--- config.mk ---
export PLATFORM = ihp-sg13g2
export DESIGN_NAME = perf_stat_monitor
export DESIGN_NICKNAME = d
export VERILOG_FILES = /design/src/rtl/perf_stat_monitor.sv
export SDC_FILE = /design/constraint.sdc
export NUM_CORES = 1
export LEC_CHECK = 0
export BUFFER_PORTS_ARGS = -buffer_cell sg13g2_buf_2
export CAP_MARGIN = 20
export CORE_MARGIN = 25
export CORE_UTILIZATION = 45
export DETAILED_ROUTE_END_ITERATION = 8
export PLACE_DENSITY = 0.74
export SYNTH_ARGS = -nofsm -noshare
export SYNTH_HDL_FRONTEND = slang
export SYNTH_SLANG_ARGS = --single-unit
--- constraint.sdc ---
create_clock -name clk -period 1.5 [get_ports clk]
set_clock_uncertainty 0.15 [all_clocks]
set_input_delay 0.15 -clock clk [delete_from_list [all_inputs] [get_ports clk]]
set_output_delay 0.15 -clock clk [all_outputs]
set_load 0.005 [all_outputs]
--- src/rtl/perf_stat_monitor.sv ---
// Run statistics for the single-cycle core plus a debounced, button-selected display source.
// Counters saturate and freeze once the halt syscall is seen; display path keeps running.
module perf_stat_monitor #(
  parameter int unsigned DATA_BITS       = 32,
  parameter int unsigned DEBOUNCE_CYCLES = 16,
  parameter int unsigned CNT_BITS        = 5
) (
  input  logic                 clk,
  input  logic                 rst,
  input  logic                 pcen,
  input  logic                 syscall,
  input  logic                 v0_is_34,
  input  logic                 jmp,
  input  logic                 jr,
  input  logic                 branch_taken,
  input  logic [DATA_BITS-1:0] led_in,
  input  logic                 btn_raw,
  output logic [DATA_BITS-1:0] disp_data,
  output logic [2:0]           disp_sel,
  output logic                 halted
);

  typedef enum logic [0:0] {StRun, StHalt} state_e;

  localparam logic [DATA_BITS-1:0] CntMax = '1;
  localparam logic [DATA_BITS-1:0] CntOne = DATA_BITS'(1);
  localparam logic [CNT_BITS-1:0]  DebMax = CNT_BITS'(DEBOUNCE_CYCLES);
  localparam logic [CNT_BITS-1:0]  DebOne = CNT_BITS'(1);

  state_e               state_q, state_d;
  logic [DATA_BITS-1:0] instr_cnt_q, instr_cnt_d;
  logic [DATA_BITS-1:0] jump_cnt_q, jump_cnt_d;
  logic [DATA_BITS-1:0] branch_cnt_q, branch_cnt_d;
  logic [DATA_BITS-1:0] print_cnt_q, print_cnt_d;
  logic                 sync1_q, sync2_q;
  logic [CNT_BITS-1:0]  deb_q, deb_d;
  logic                 press;
  logic [2:0]           disp_sel_q, disp_sel_d;
  logic [DATA_BITS-1:0] disp_data_q, disp_mux;

  // FSM state register
  always_ff @(posedge clk or negedge rst) begin
    if (!rst) state_q <= StRun;
    else      state_q <= state_d;
  end

  // FSM next state: halt syscall is terminal until reset
  always_comb begin
    state_d = state_q;
    unique case (state_q)
      StRun:   if (syscall && !v0_is_34) state_d = StHalt;
      StHalt:  state_d = StHalt;
      default: state_d = StRun;
    endcase
  end

  // FSM outputs
  always_comb begin
    halted = (state_q == StHalt);
  end

  always_comb begin
    instr_cnt_d  = instr_cnt_q;
    jump_cnt_d   = jump_cnt_q;
    branch_cnt_d = branch_cnt_q;
    print_cnt_d  = print_cnt_q;
    if (state_q == StRun) begin
      if (pcen && instr_cnt_q != CntMax) instr_cnt_d = instr_cnt_q + CntOne;
      if (pcen && (jmp || jr) && jump_cnt_q != CntMax) jump_cnt_d = jump_cnt_q + CntOne;
      // A jump overrides pcsel, so only pure conditional branches count here
      if (pcen && branch_taken && !jmp && !jr && branch_cnt_q != CntMax) begin
        branch_cnt_d = branch_cnt_q + CntOne;
      end
      if (syscall && v0_is_34 && print_cnt_q != CntMax) print_cnt_d = print_cnt_q + CntOne;
    end
  end

  // Pulse only on the step into saturation, so a held button advances once
  assign press = sync2_q && (deb_q == DebMax - DebOne);

  always_comb begin
    deb_d = deb_q;
    if (!sync2_q)           deb_d = '0;
    else if (deb_q != DebMax) deb_d = deb_q + DebOne;
  end

  always_comb begin
    disp_sel_d = disp_sel_q;
    if (press) disp_sel_d = (disp_sel_q >= 3'd4) ? 3'd0 : disp_sel_q + 3'd1;
  end

  always_comb begin
    case (disp_sel_q)
      3'd0:    disp_mux = led_in;
      3'd1:    disp_mux = instr_cnt_q;
      3'd2:    disp_mux = jump_cnt_q;
      3'd3:    disp_mux = branch_cnt_q;
      3'd4:    disp_mux = print_cnt_q;
      default: disp_mux = '0;
    endcase
  end

  always_ff @(posedge clk or negedge rst) begin
    if (!rst) begin
      instr_cnt_q  <= '0;
      jump_cnt_q   <= '0;
      branch_cnt_q <= '0;
      print_cnt_q  <= '0;
      sync1_q      <= 1'b0;
      sync2_q      <= 1'b0;
      deb_q        <= '0;
      disp_sel_q   <= 3'd0;
      disp_data_q  <= '0;
    end else begin
      instr_cnt_q  <= instr_cnt_d;
      jump_cnt_q   <= jump_cnt_d;
      branch_cnt_q <= branch_cnt_d;
      print_cnt_q  <= print_cnt_d;
      sync1_q      <= btn_raw;
      sync2_q      <= sync1_q;
      deb_q        <= deb_d;
      disp_sel_q   <= disp_sel_d;
      disp_data_q  <= disp_mux;
    end
  end

  assign disp_data = disp_data_q;
  assign disp_sel  = disp_sel_q;

endmodule

==> results of run 1 <==
layer usage:
layer	vias to the layer above	global-route usage, %
Metal1	3839	-
Metal2	3525	20.00
Metal3	273	12.24
Metal4	0	0.1725
Metal5	-	0
state kept, by name, indices dropped and copies added, names as in the netlist, 3 cells and up:
register / count
branch_cnt_q: 32
disp_data: 32
instr_cnt_q: 32
jump_cnt_q: 32
print_cnt_q: 32
deb_q: 5
disp_sel: 3
cell type report:
cell class                      instances  area (um2)  share of cell area [%]
Sequential cell                       171        8381                   42.16
Inverter                               39       212.3                   1.068
Clock inverter                         11       59.88                  0.3012
Clock buffer                           49        1504                   7.566
Multi-Input combinational cell        617        7054                   35.48
Timing Repair Buffer                  298        2669                   13.43
repair_timing:
action | in CTS | in global routing
endpoints found under the setup margin | 7 | 71
gates resized for setup | 1 | 25
cloned | 0 | 0
pin swaps | 1 | 31
setup buffers | 3 | 23
endpoints found under the hold margin | 15 | 1
hold buffers | 11 | 1
cells by family (layout without fill, tap and decap cells):
logic type | count (synthesis) | count (layout) | synth area share, %
flip-flops | 171 | 171 | 51.63
AND/OR/NAND/NOR | 342 | 342 | 20.26
AO/OA/AOI/OAI | 110 | 110 | 6.579
XOR/XNOR | 103 | 103 | 9.215
multiplexers | 62 | 62 | 6.945
buffers and inverters | 111 | 397 | 5.368
worst reg2reg max path: stages (launching register included):
cell      delay [ns]
dfrbpq_1        0.22
and4_2          0.22
and3_1          0.15
nand4_1         0.12
buf_2           0.14
nor4_2          0.20
xor2_1          0.15
power by group through the flow:
stage	logic (W)	registers [W]	clock network [W]
6_report	0.000426	0.00626	0.00468
5_1_grt	0.000467	0.00626	0.00491
4_1_cts	0.000430	0.00626	0.00470
3_5_place_dp	0.000411	0.00631	0
3_3_place_gp	0.000405	0.00630	0
2_1_floorplan	0.000119	0.00633	0
stage by stage:
step	total power [W]	instances	setup WS, ns	hold slack [ns]
after floorplan	0.006446	899	0.02518	0.03223
after CTS	0.01139	1161	0.001818	0.005650
after detailed placement	0.006718	1087	-0.01461	0.03564
after global placement	0.006709	1087	0.02259	0.03451
final	0.01136	1185	0.03003	0.03356
after global routing	0.01164	1185	-0.03461	0.02667
worst min-delay path by stage:
| stage | from | to | cells past startpoint | slack, ns |
|---|---|---|---|---|
| after floorplan | btn_raw | sync1_q | 0 | 0.03 |
| after global placement | sync1_q | sync2_q | 0 | 0.03 |
| after detailed placement | sync1_q | sync2_q | 0 | 0.04 |
| after CTS | led_in[26] | disp_data[26] | 4 | 0.006 |
| after global routing | led_in[31] | disp_data[31] | 4 | 0.03 |
| final | led_in[28] | disp_data[28] | 4 | 0.03 |
cell usage in the layout, fill, tap and decap left out, drive strengths merged, types with 20 or more instances in the layout:
master / n
nor2: 37
nand2: 82
mux2: 62
nand3: 53
nor4: 20
o21ai: 55
dfrbpq: 171
buf: 335
xor2: 25
xnor2: 78
a22oi: 33
nor3: 31
inv: 50
nand4: 53
==> results.cfg, run 1 <==
[timing]
hold_viol = 0
drv_fanout = 1
rsz0062_at_grt = true
setup_violations = 0
tns_ns = 0
relSlewSlack_pct = 84.14
max_clock_freq_mhz = 680.3
finalCriticalPeriod_ns = 1.470
finalCritPeriodShare_pct = 98.00
drv_slew = 0
worstMarginPinSlew_ns = 0.3977

[pwr]
comb_power_share_pct = 3.7
power_frac_clock_pct = 41.2
internal_power_w = 0.009595
power_frac_seq_pct = 55.1
power_density_nw_per_um2 = 571.5
p_leak_nw = 1084
ir_drop_mv = 13.90
switching_share_pct = 15.53
p_sw_w = 0.001765

[clock_tree]
clkSlewWorstSetupHoldPaths_ns = 0.03
cts.sinks = 171
cts-root-buf = buf_8
insertion_delay_ns = 0.37
cts_buffers = 49
cts_htree_levels = 5
cts_tree = built
cts.path.max_buffers = 3

[synthesis]
syn_nets = 940
yosysTopAreaCellShare_pct = 51.63
yosysUniqueCellTypes = 32
synthCells = 899
synthTopCellsByArea = dfrbpq_1 52%, xnor2_1 7.0%, mux2_1 6.8%
synth_most_common_cell = dfrbpq_1
ys.flop_type = dfrbpq_1
synth_common_cells = 171 x dfrbpq_1, 82 x nand2_1, 78 x xnor2_1
ys_seq_area_share_pct = 51.63
synthesis.area_um2 = 16230
synth_warnings = 1
synth_area_per_cell_um2 = 18.05
synth_seq_cells = 171
yosysTopAreaCell = dfrbpq_1

[final_layout]
final_nets = 1217
diodes = 0
final_util_pct = 56.75
num-fill-cells = 1811
drive_gt1_share_pct = 17.05
area_growth_pct = 22.52
stdcell_area_um2 = 19880

[flow_run]
cap_violations = 0

[critical_path]
critPathMaxFanout = 5
critPathBufInv = 1
worstPathRequired_ns = 1.59
crit-reg2reg-launch = print_cnt_q[17]
path_delay_family = simple AND/OR/NAND/NOR gates
path_class = reg -> reg
max_stage_delay_ns = 0.22
cp_slowest_cell = dfrbpq_1
r2r_slack_ns = 0.03
path_cells = and4_2, and3_1, nand4_1, buf_2, nor4_2, xor2_1
cp.depth = 6
cp-endpoint = print_cnt_q[29]
r2r_cells = 6
critical_path.startpoint = print_cnt_q[17]
reg2reg_to = print_cnt_q[29]
cp-end-kind = flop
critPathLaunchType = flop
arrival_ns = 1.56

[global_routing]
grt_max_degree = 17
grt_pass1_wl_um = 52210
gr-total-overflow = 0
grt_pass1_vias = 7514
grt_usage_pct = 7.898
antenna_found_initial = 0

[floorplanning]
core_area_um2 = 35030
die-height_um = 239.9
tapCellCount = 0
start_util_pct = 46.32
rows = 49
ios = 77
dieArea_um2 = 57550
die_x_um = 239.9

[route]
wl_per_cell_um = 29.85
wl_metal2_um = 18280
drt_wl_total_um = 35370
ant_nets = 0
top_layer = Metal4
firstDrtPassIters = 5
via_per_inst = 6.445
drt_iter0_markers = 423
wl_metal4_um = 1992
num_vias = 7637
drcViolationCount = 0
dr_wl_metal3_um = 15100

[place]
dp_hpwl_um = 27420
placed_area_um2 = 17800
numPortBuffers = 76
place_congestion = 0.5590

[status]
violations = fanout limit
status = finished, violations left

[hold_path]
hold_class = in -> reg
Note: power is estimated with default switching activity, not from simulation.
==> run 2: changes to the inputs <==
Settings changed: REMOVE_ABC_BUFFERS set to 1, SLEW_MARGIN set to 20.
==> run 2 against run 1 <==
  * The run ends with fanout limit, setup timing unresolved
  * Largest cell class unchanged
  * Hold slack worse by 0.0068 ns
  * Cell count rose by 2.3%
  * Fmax is 4.7% lower
  * Power hardly changed
  * Count of clock-buffer cells in the layout unchanged
  * Non-clock buffer count increased by 27
  * Critical path depth unchanged
  * Die area is the same
  * Register-to-register slack got worse by 0.07 ns
  * Global-route usage decreased by 0.091 points
  * First-iteration DRC count grew 21%
==> results.cfg, run 2 (synthesized netlist as in run 1, its figures left out) <==
[global_routing]
antenna_found_initial = 0
grt_usage_pct = 7.807
grt_max_degree = 17
grt_pass1_wl_um = 52070
grt_pass1_vias = 7511
gr-total-overflow = 0

[critical_path]
cp_slowest_cell = nor4_2
critPathMaxFanout = 2
path_cells = and4_1, nand4_1, nor4_2, buf_1, and4_1, mux2_1
critical_path.startpoint = branch_cnt_q[14]
worstPathRequired_ns = 1.60
arrival_ns = 1.65
r2r_slack_ns = -0.04
cp.depth = 6
max_stage_delay_ns = 0.22
cp-endpoint = branch_cnt_q[30]
path_delay_family = simple AND/OR/NAND/NOR gates
critPathLaunchType = flop
r2r_cells = 6
critPathBufInv = 1
reg2reg_to = branch_cnt_q[30]
crit-reg2reg-launch = branch_cnt_q[14]
path_class = reg -> reg
cp_common_cell = and4_1
cp-end-kind = flop

[status]
status = finished, violations left
violations = fanout limit, setup timing

[flow_run]
cap_violations = 0

[pwr]
switching_share_pct = 15.40
power_density_nw_per_um2 = 560.9
comb_power_share_pct = 3.6
ir_drop_mv = 10.35
power_frac_seq_pct = 55.1
p_leak_nw = 1074
p_sw_w = 0.001750
internal_power_w = 0.009612
power_frac_clock_pct = 41.2

[final_layout]
final_nets = 1244
num-fill-cells = 1753
final_common_cell = buf_1
multi_input_area_um2 = 7107
drive_gt1_share_pct = 18.15
area_growth_pct = 24.86
fin_cells = 1212
final_cell_mix = 171 x buf_1, 164 x dfrbpq_1, 110 x buf_2, 79 x nand2_1, 78 x xnor2_1
diodes = 0
seq_area_um2 = 8390

[floorplanning]
core_area_um2 = 35030
rows = 49
ios = 77
tapCellCount = 0
start_util_pct = 46.32
die_x_um = 239.9
dieArea_um2 = 57550
die-height_um = 239.9

[timing]
max_clock_freq_mhz = 648.2
finalCritPeriodShare_pct = 102.8
hold_viol = 0
finalCriticalPeriod_ns = 1.543
rsz0062_at_grt = true
tns_ns = -0.2530
drv_fanout = 1
relSlewSlack_pct = 88.03
worstMarginPinSlew_ns = 0.3001
fin_hold_ws_ns = 0.02678
setup_violations = 12
drv_slew = 0
worst_slack_ns = -0.04273

[place]
place_congestion = 0.4943
numPortBuffers = 76
dp_hpwl_um = 26640
dp.cells = 1087

[clock_tree]
cts-root-buf = buf_8
cts_tree = built
cts.sinks = 171
cts_buffers = 49
insertion_delay_ns = 0.38
cts_htree_levels = 5
cts.path.max_buffers = 3
clkSlewWorstSetupHoldPaths_ns = 0.03

[hold_path]
hold_class = in -> async

[route]
via_per_inst = 6.384
drt_iter0_markers = 513
drcViolationCount = 0
firstDrtPassIters = 5
drt_wl_total_um = 34950
wl_per_cell_um = 28.84
num_vias = 7738
ant_nets = 0
[run 2: routing by layer]
layer	GRT usage, %	wire (um)
Metal2	20.23	18830
Metal4	0.1949	1800
Metal3	11.72	14290
Metal5	0	26
[run 2: worst min path at each step]
stage | startpoint | cells past startpoint | endpoint | slack [ns]
global placement | sync1_q | 0 | sync2_q | 0.04
global route | rst | 2 | branch_cnt_q[30] | 0.004
CTS | led_in[9] | 4 | disp_data[9] | 0.006
floorplan | btn_raw | 0 | sync1_q | 0.03
finish | rst | 2 | branch_cnt_q[30] | 0.03
detailed placement | sync1_q | 0 | sync2_q | 0.04
[run 2: stage by stage]
step | setup slack, ns | instance area [um2] | utilization, % | power, W
after CTS | 0.0002509 | 19820 | 56.58 | 0.01139
after detailed placement | -0.1021 | 17670 | 50.46 | 0.006675
final | -0.04273 | 20260 | 57.84 | 0.01136
after global placement | -0.009526 | 17670 | 50.46 | 0.006662
after global routing | -0.1378 | 20260 | 57.84 | 0.01164
after floorplan | -0.4541 | 15570 | - | 0.006443
[run 2: final cells by class]
cell class | count | share of cell area (%)
Clock buffer | 49 | 7.424
Clock inverter | 11 | 0.2955
Inverter | 39 | 1.048
Multi-Input combinational cell | 617 | 35.08
Sequential cell | 171 | 41.41
Timing Repair Buffer | 325 | 14.74
[run 2: repair_timing]
item                       CTS  global route
hold endpoints to repair    33             0
hold buffers                30             0
gates resized for setup     14            47
setup endpoints to repair   38            90
pin swaps                   11            43
setup buffers                6            30
[run 2: power by group through the flow]
stage	logic [W]	registers, W	clock network (W)
after floorplan	0.000115	0.00633	0
after global placement	0.000358	0.00630	0
after detailed placement	0.000365	0.00631	0
after CTS	0.000414	0.00626	0.00471
after global routing	0.000450	0.00627	0.00492
final	0.000413	0.00626	0.00469
==> run 3: changes to the inputs <==
Settings changed: CORE_UTILIZATION 45 to 39, PLACE_DENSITY 0.74 to 0.66.
==> run 3 against run 2 <==
  * The flow still finishes with violations (fanout limit, setup timing)
  * Flip-flop and latch count unchanged
  * Setup slack better by 0.038 ns
  * Critical path depth down 1
  * Sequential share of layout area about the same
  * Power up 0.38%
  * Via count down 1.9%
  * Die area up 12%
  * Sequential power about the same
  * Critical endpoint is now instr_cnt_q[29]
==> results.cfg, run 3 (synthesized netlist as in run 1, its figures left out) <==
[global_routing]
grt_usage_pct = 7.079
globalRoutemetal4Util_pct = 0.2207
grt_pass1_vias = 7489
grt_pass1_wl_um = 52550
gr-total-overflow = 0
grtUsagemetal3_pct = 10.51
gr-max-usage-layer = Metal2
grt_max_degree = 17
antenna_found_initial = 0
grtUsagemetal2_pct = 18.46

[timing]
drv_slew = 0
rsz0062_at_grt = true
finalCritPeriodShare_pct = 100.3
worst_slack_ns = -0.004283
max_clock_freq_mhz = 664.8
setup_violations = 1
tns_ns = -0.004283
finalCriticalPeriod_ns = 1.504
hold_viol = 0
worstMarginPinSlew_ns = 0.3788
relSlewSlack_pct = 84.89
drv_fanout = 1

[clock_tree]
insertion_delay_ns = 0.38
cts_htree_levels = 5
clkSlewWorstSetupHoldPaths_ns = 0.03
cts_buffers = 49
cts-root-buf = buf_8
cts_tree = built
cts.sinks = 171
cts.path.max_buffers = 3

[floorplanning]
start_util_pct = 39.80
ios = 77
die-height_um = 254.0
rows = 53
die_x_um = 254.0
dieArea_um2 = 64500
core_area_um2 = 40770
tapCellCount = 0

[pwr]
p_sw_w = 0.001775
power_frac_seq_pct = 54.8
internal_power_w = 0.009629
power_frac_clock_pct = 41.2
p_leak_nw = 1410
power_density_nw_per_um2 = 562.7
switching_share_pct = 15.57
comb_power_share_pct = 3.9
ir_drop_mv = 13.09

[critical_path]
cp-end-kind = flop
critPathMaxFanout = 6
r2r_slack_ns = -0.004
cp_slowest_cell = and4_2
arrival_ns = 1.60
critical_path.startpoint = halted
path_delay_family = simple AND/OR/NAND/NOR gates
path_cells = nand3b_1, nor4_2, and4_2, nand4_1, xnor2_1
worstPathRequired_ns = 1.59
max_stage_delay_ns = 0.28
crit-reg2reg-launch = halted
path_class = reg -> reg
critPathLaunchType = flop
critPathBufInv = 0

[route]
via_per_inst = 6.284
ant_nets = 0
drcViolationCount = 0
wl_per_cell_um = 29.14
num_vias = 7591
drt_wl_total_um = 35200
firstDrtPassIters = 4
drt_iter0_markers = 531

[final_layout]
drive_gt1_share_pct = 17.63
stdcell_area_um2 = 20270
num-fill-cells = 2329
final_cell_mix = 166 x dfrbpq_1, 157 x buf_1, 116 x buf_2, 82 x nand2_1, 78 x xnor2_1
area_growth_pct = 24.92
final_common_cell = dfrbpq_1
multi_input_area_um2 = 7062
final_nets = 1240
diodes = 0
seq_area_um2 = 8386

[place]
numPortBuffers = 76
place_congestion = 0.4894
placed_area_um2 = 17900
dp_hpwl_um = 27230

[flow_run]
cap_violations = 0

[status]
status = finished, violations left
violations = fanout limit, setup timing

[hold_path]
hold_class = in -> reg
worstHoldStart = led_in[30]
-- run 3: cell types whose count changed in the layout (fill, tap and decap cells not counted), sizes merged --
cell | previous run | this run
dlygate4sd2 | 0 | 1
buf | 344 | 337
dlygate4sd3 | 30 | 32
-- run 3: final timing paths --
check                      cells past startpoint               to
max reg2reg                                    5  instr_cnt_q[29]
max                                            5  instr_cnt_q[29]
min in group asynchronous                      2         deb_q[2]
max in group asynchronous                      5    disp_data[18]
min                                            4    disp_data[30]
min reg2reg                                    0          sync2_q
-- run 3: per-layer routing --
metal   vias to the layer above  wire length, um
Metal4                        0             1378
Metal5                        -                0
Metal1                     3884                -
Metal2                     3496            19360
Metal3                      211            14460
-- run 3: cell type report --
type	count	area share, %
Clock inverter	11	0.2954
Sequential cell	171	41.37
Clock buffer	49	7.420
Inverter	39	1.047
Multi-Input combinational cell	617	34.84
Timing Repair Buffer	321	15.03
-- run 3: power by group through the flow --
stage	registers [W]	clock network (W)	logic (W)
6_report	0.00626	0.00471	0.000445
5_1_grt	0.00626	0.00494	0.000491
4_1_cts	0.00625	0.00474	0.000444
3_5_place_dp	0.00630	0	0.000392
3_3_place_gp	0.00630	0	0.000390
2_1_floorplan	0.00633	0	0.000115
-- run 3: repair_timing --
action,CTS,global route
gates cloned,0,0
setup endpoints to repair,4,63
endpoints found under the hold margin,40,0
pin swaps,0,26
resized for setup,3,34
hold buffers,33,0
setup buffers,0,17
-- run 3: through the flow --
stage	hold slack, ns	std cells	power [W]	setup slack, ns	util (%)
floorplan	0.03223	827	0.006443	-0.4541	-
detailed placement	0.03894	1099	0.006694	0.0002737	43.89
CTS	0.009905	1192	0.01143	-0.01024	49.10
global route	0.02208	1208	0.01169	-0.07884	49.72
finish	0.02022	1208	0.01141	-0.004283	49.72
global placement	0.03608	1099	0.006689	0.01511	43.89
-- run 3: worst min-delay path, delay by kind of cell --
| family | cells | cell delay (ns) |
|---|---|---|
| AOI/OAI and AO/OA | 2 | 0.16 |
| muxes | 1 | 0.12 |
| buffers and inverters | 1 | 0.06 |
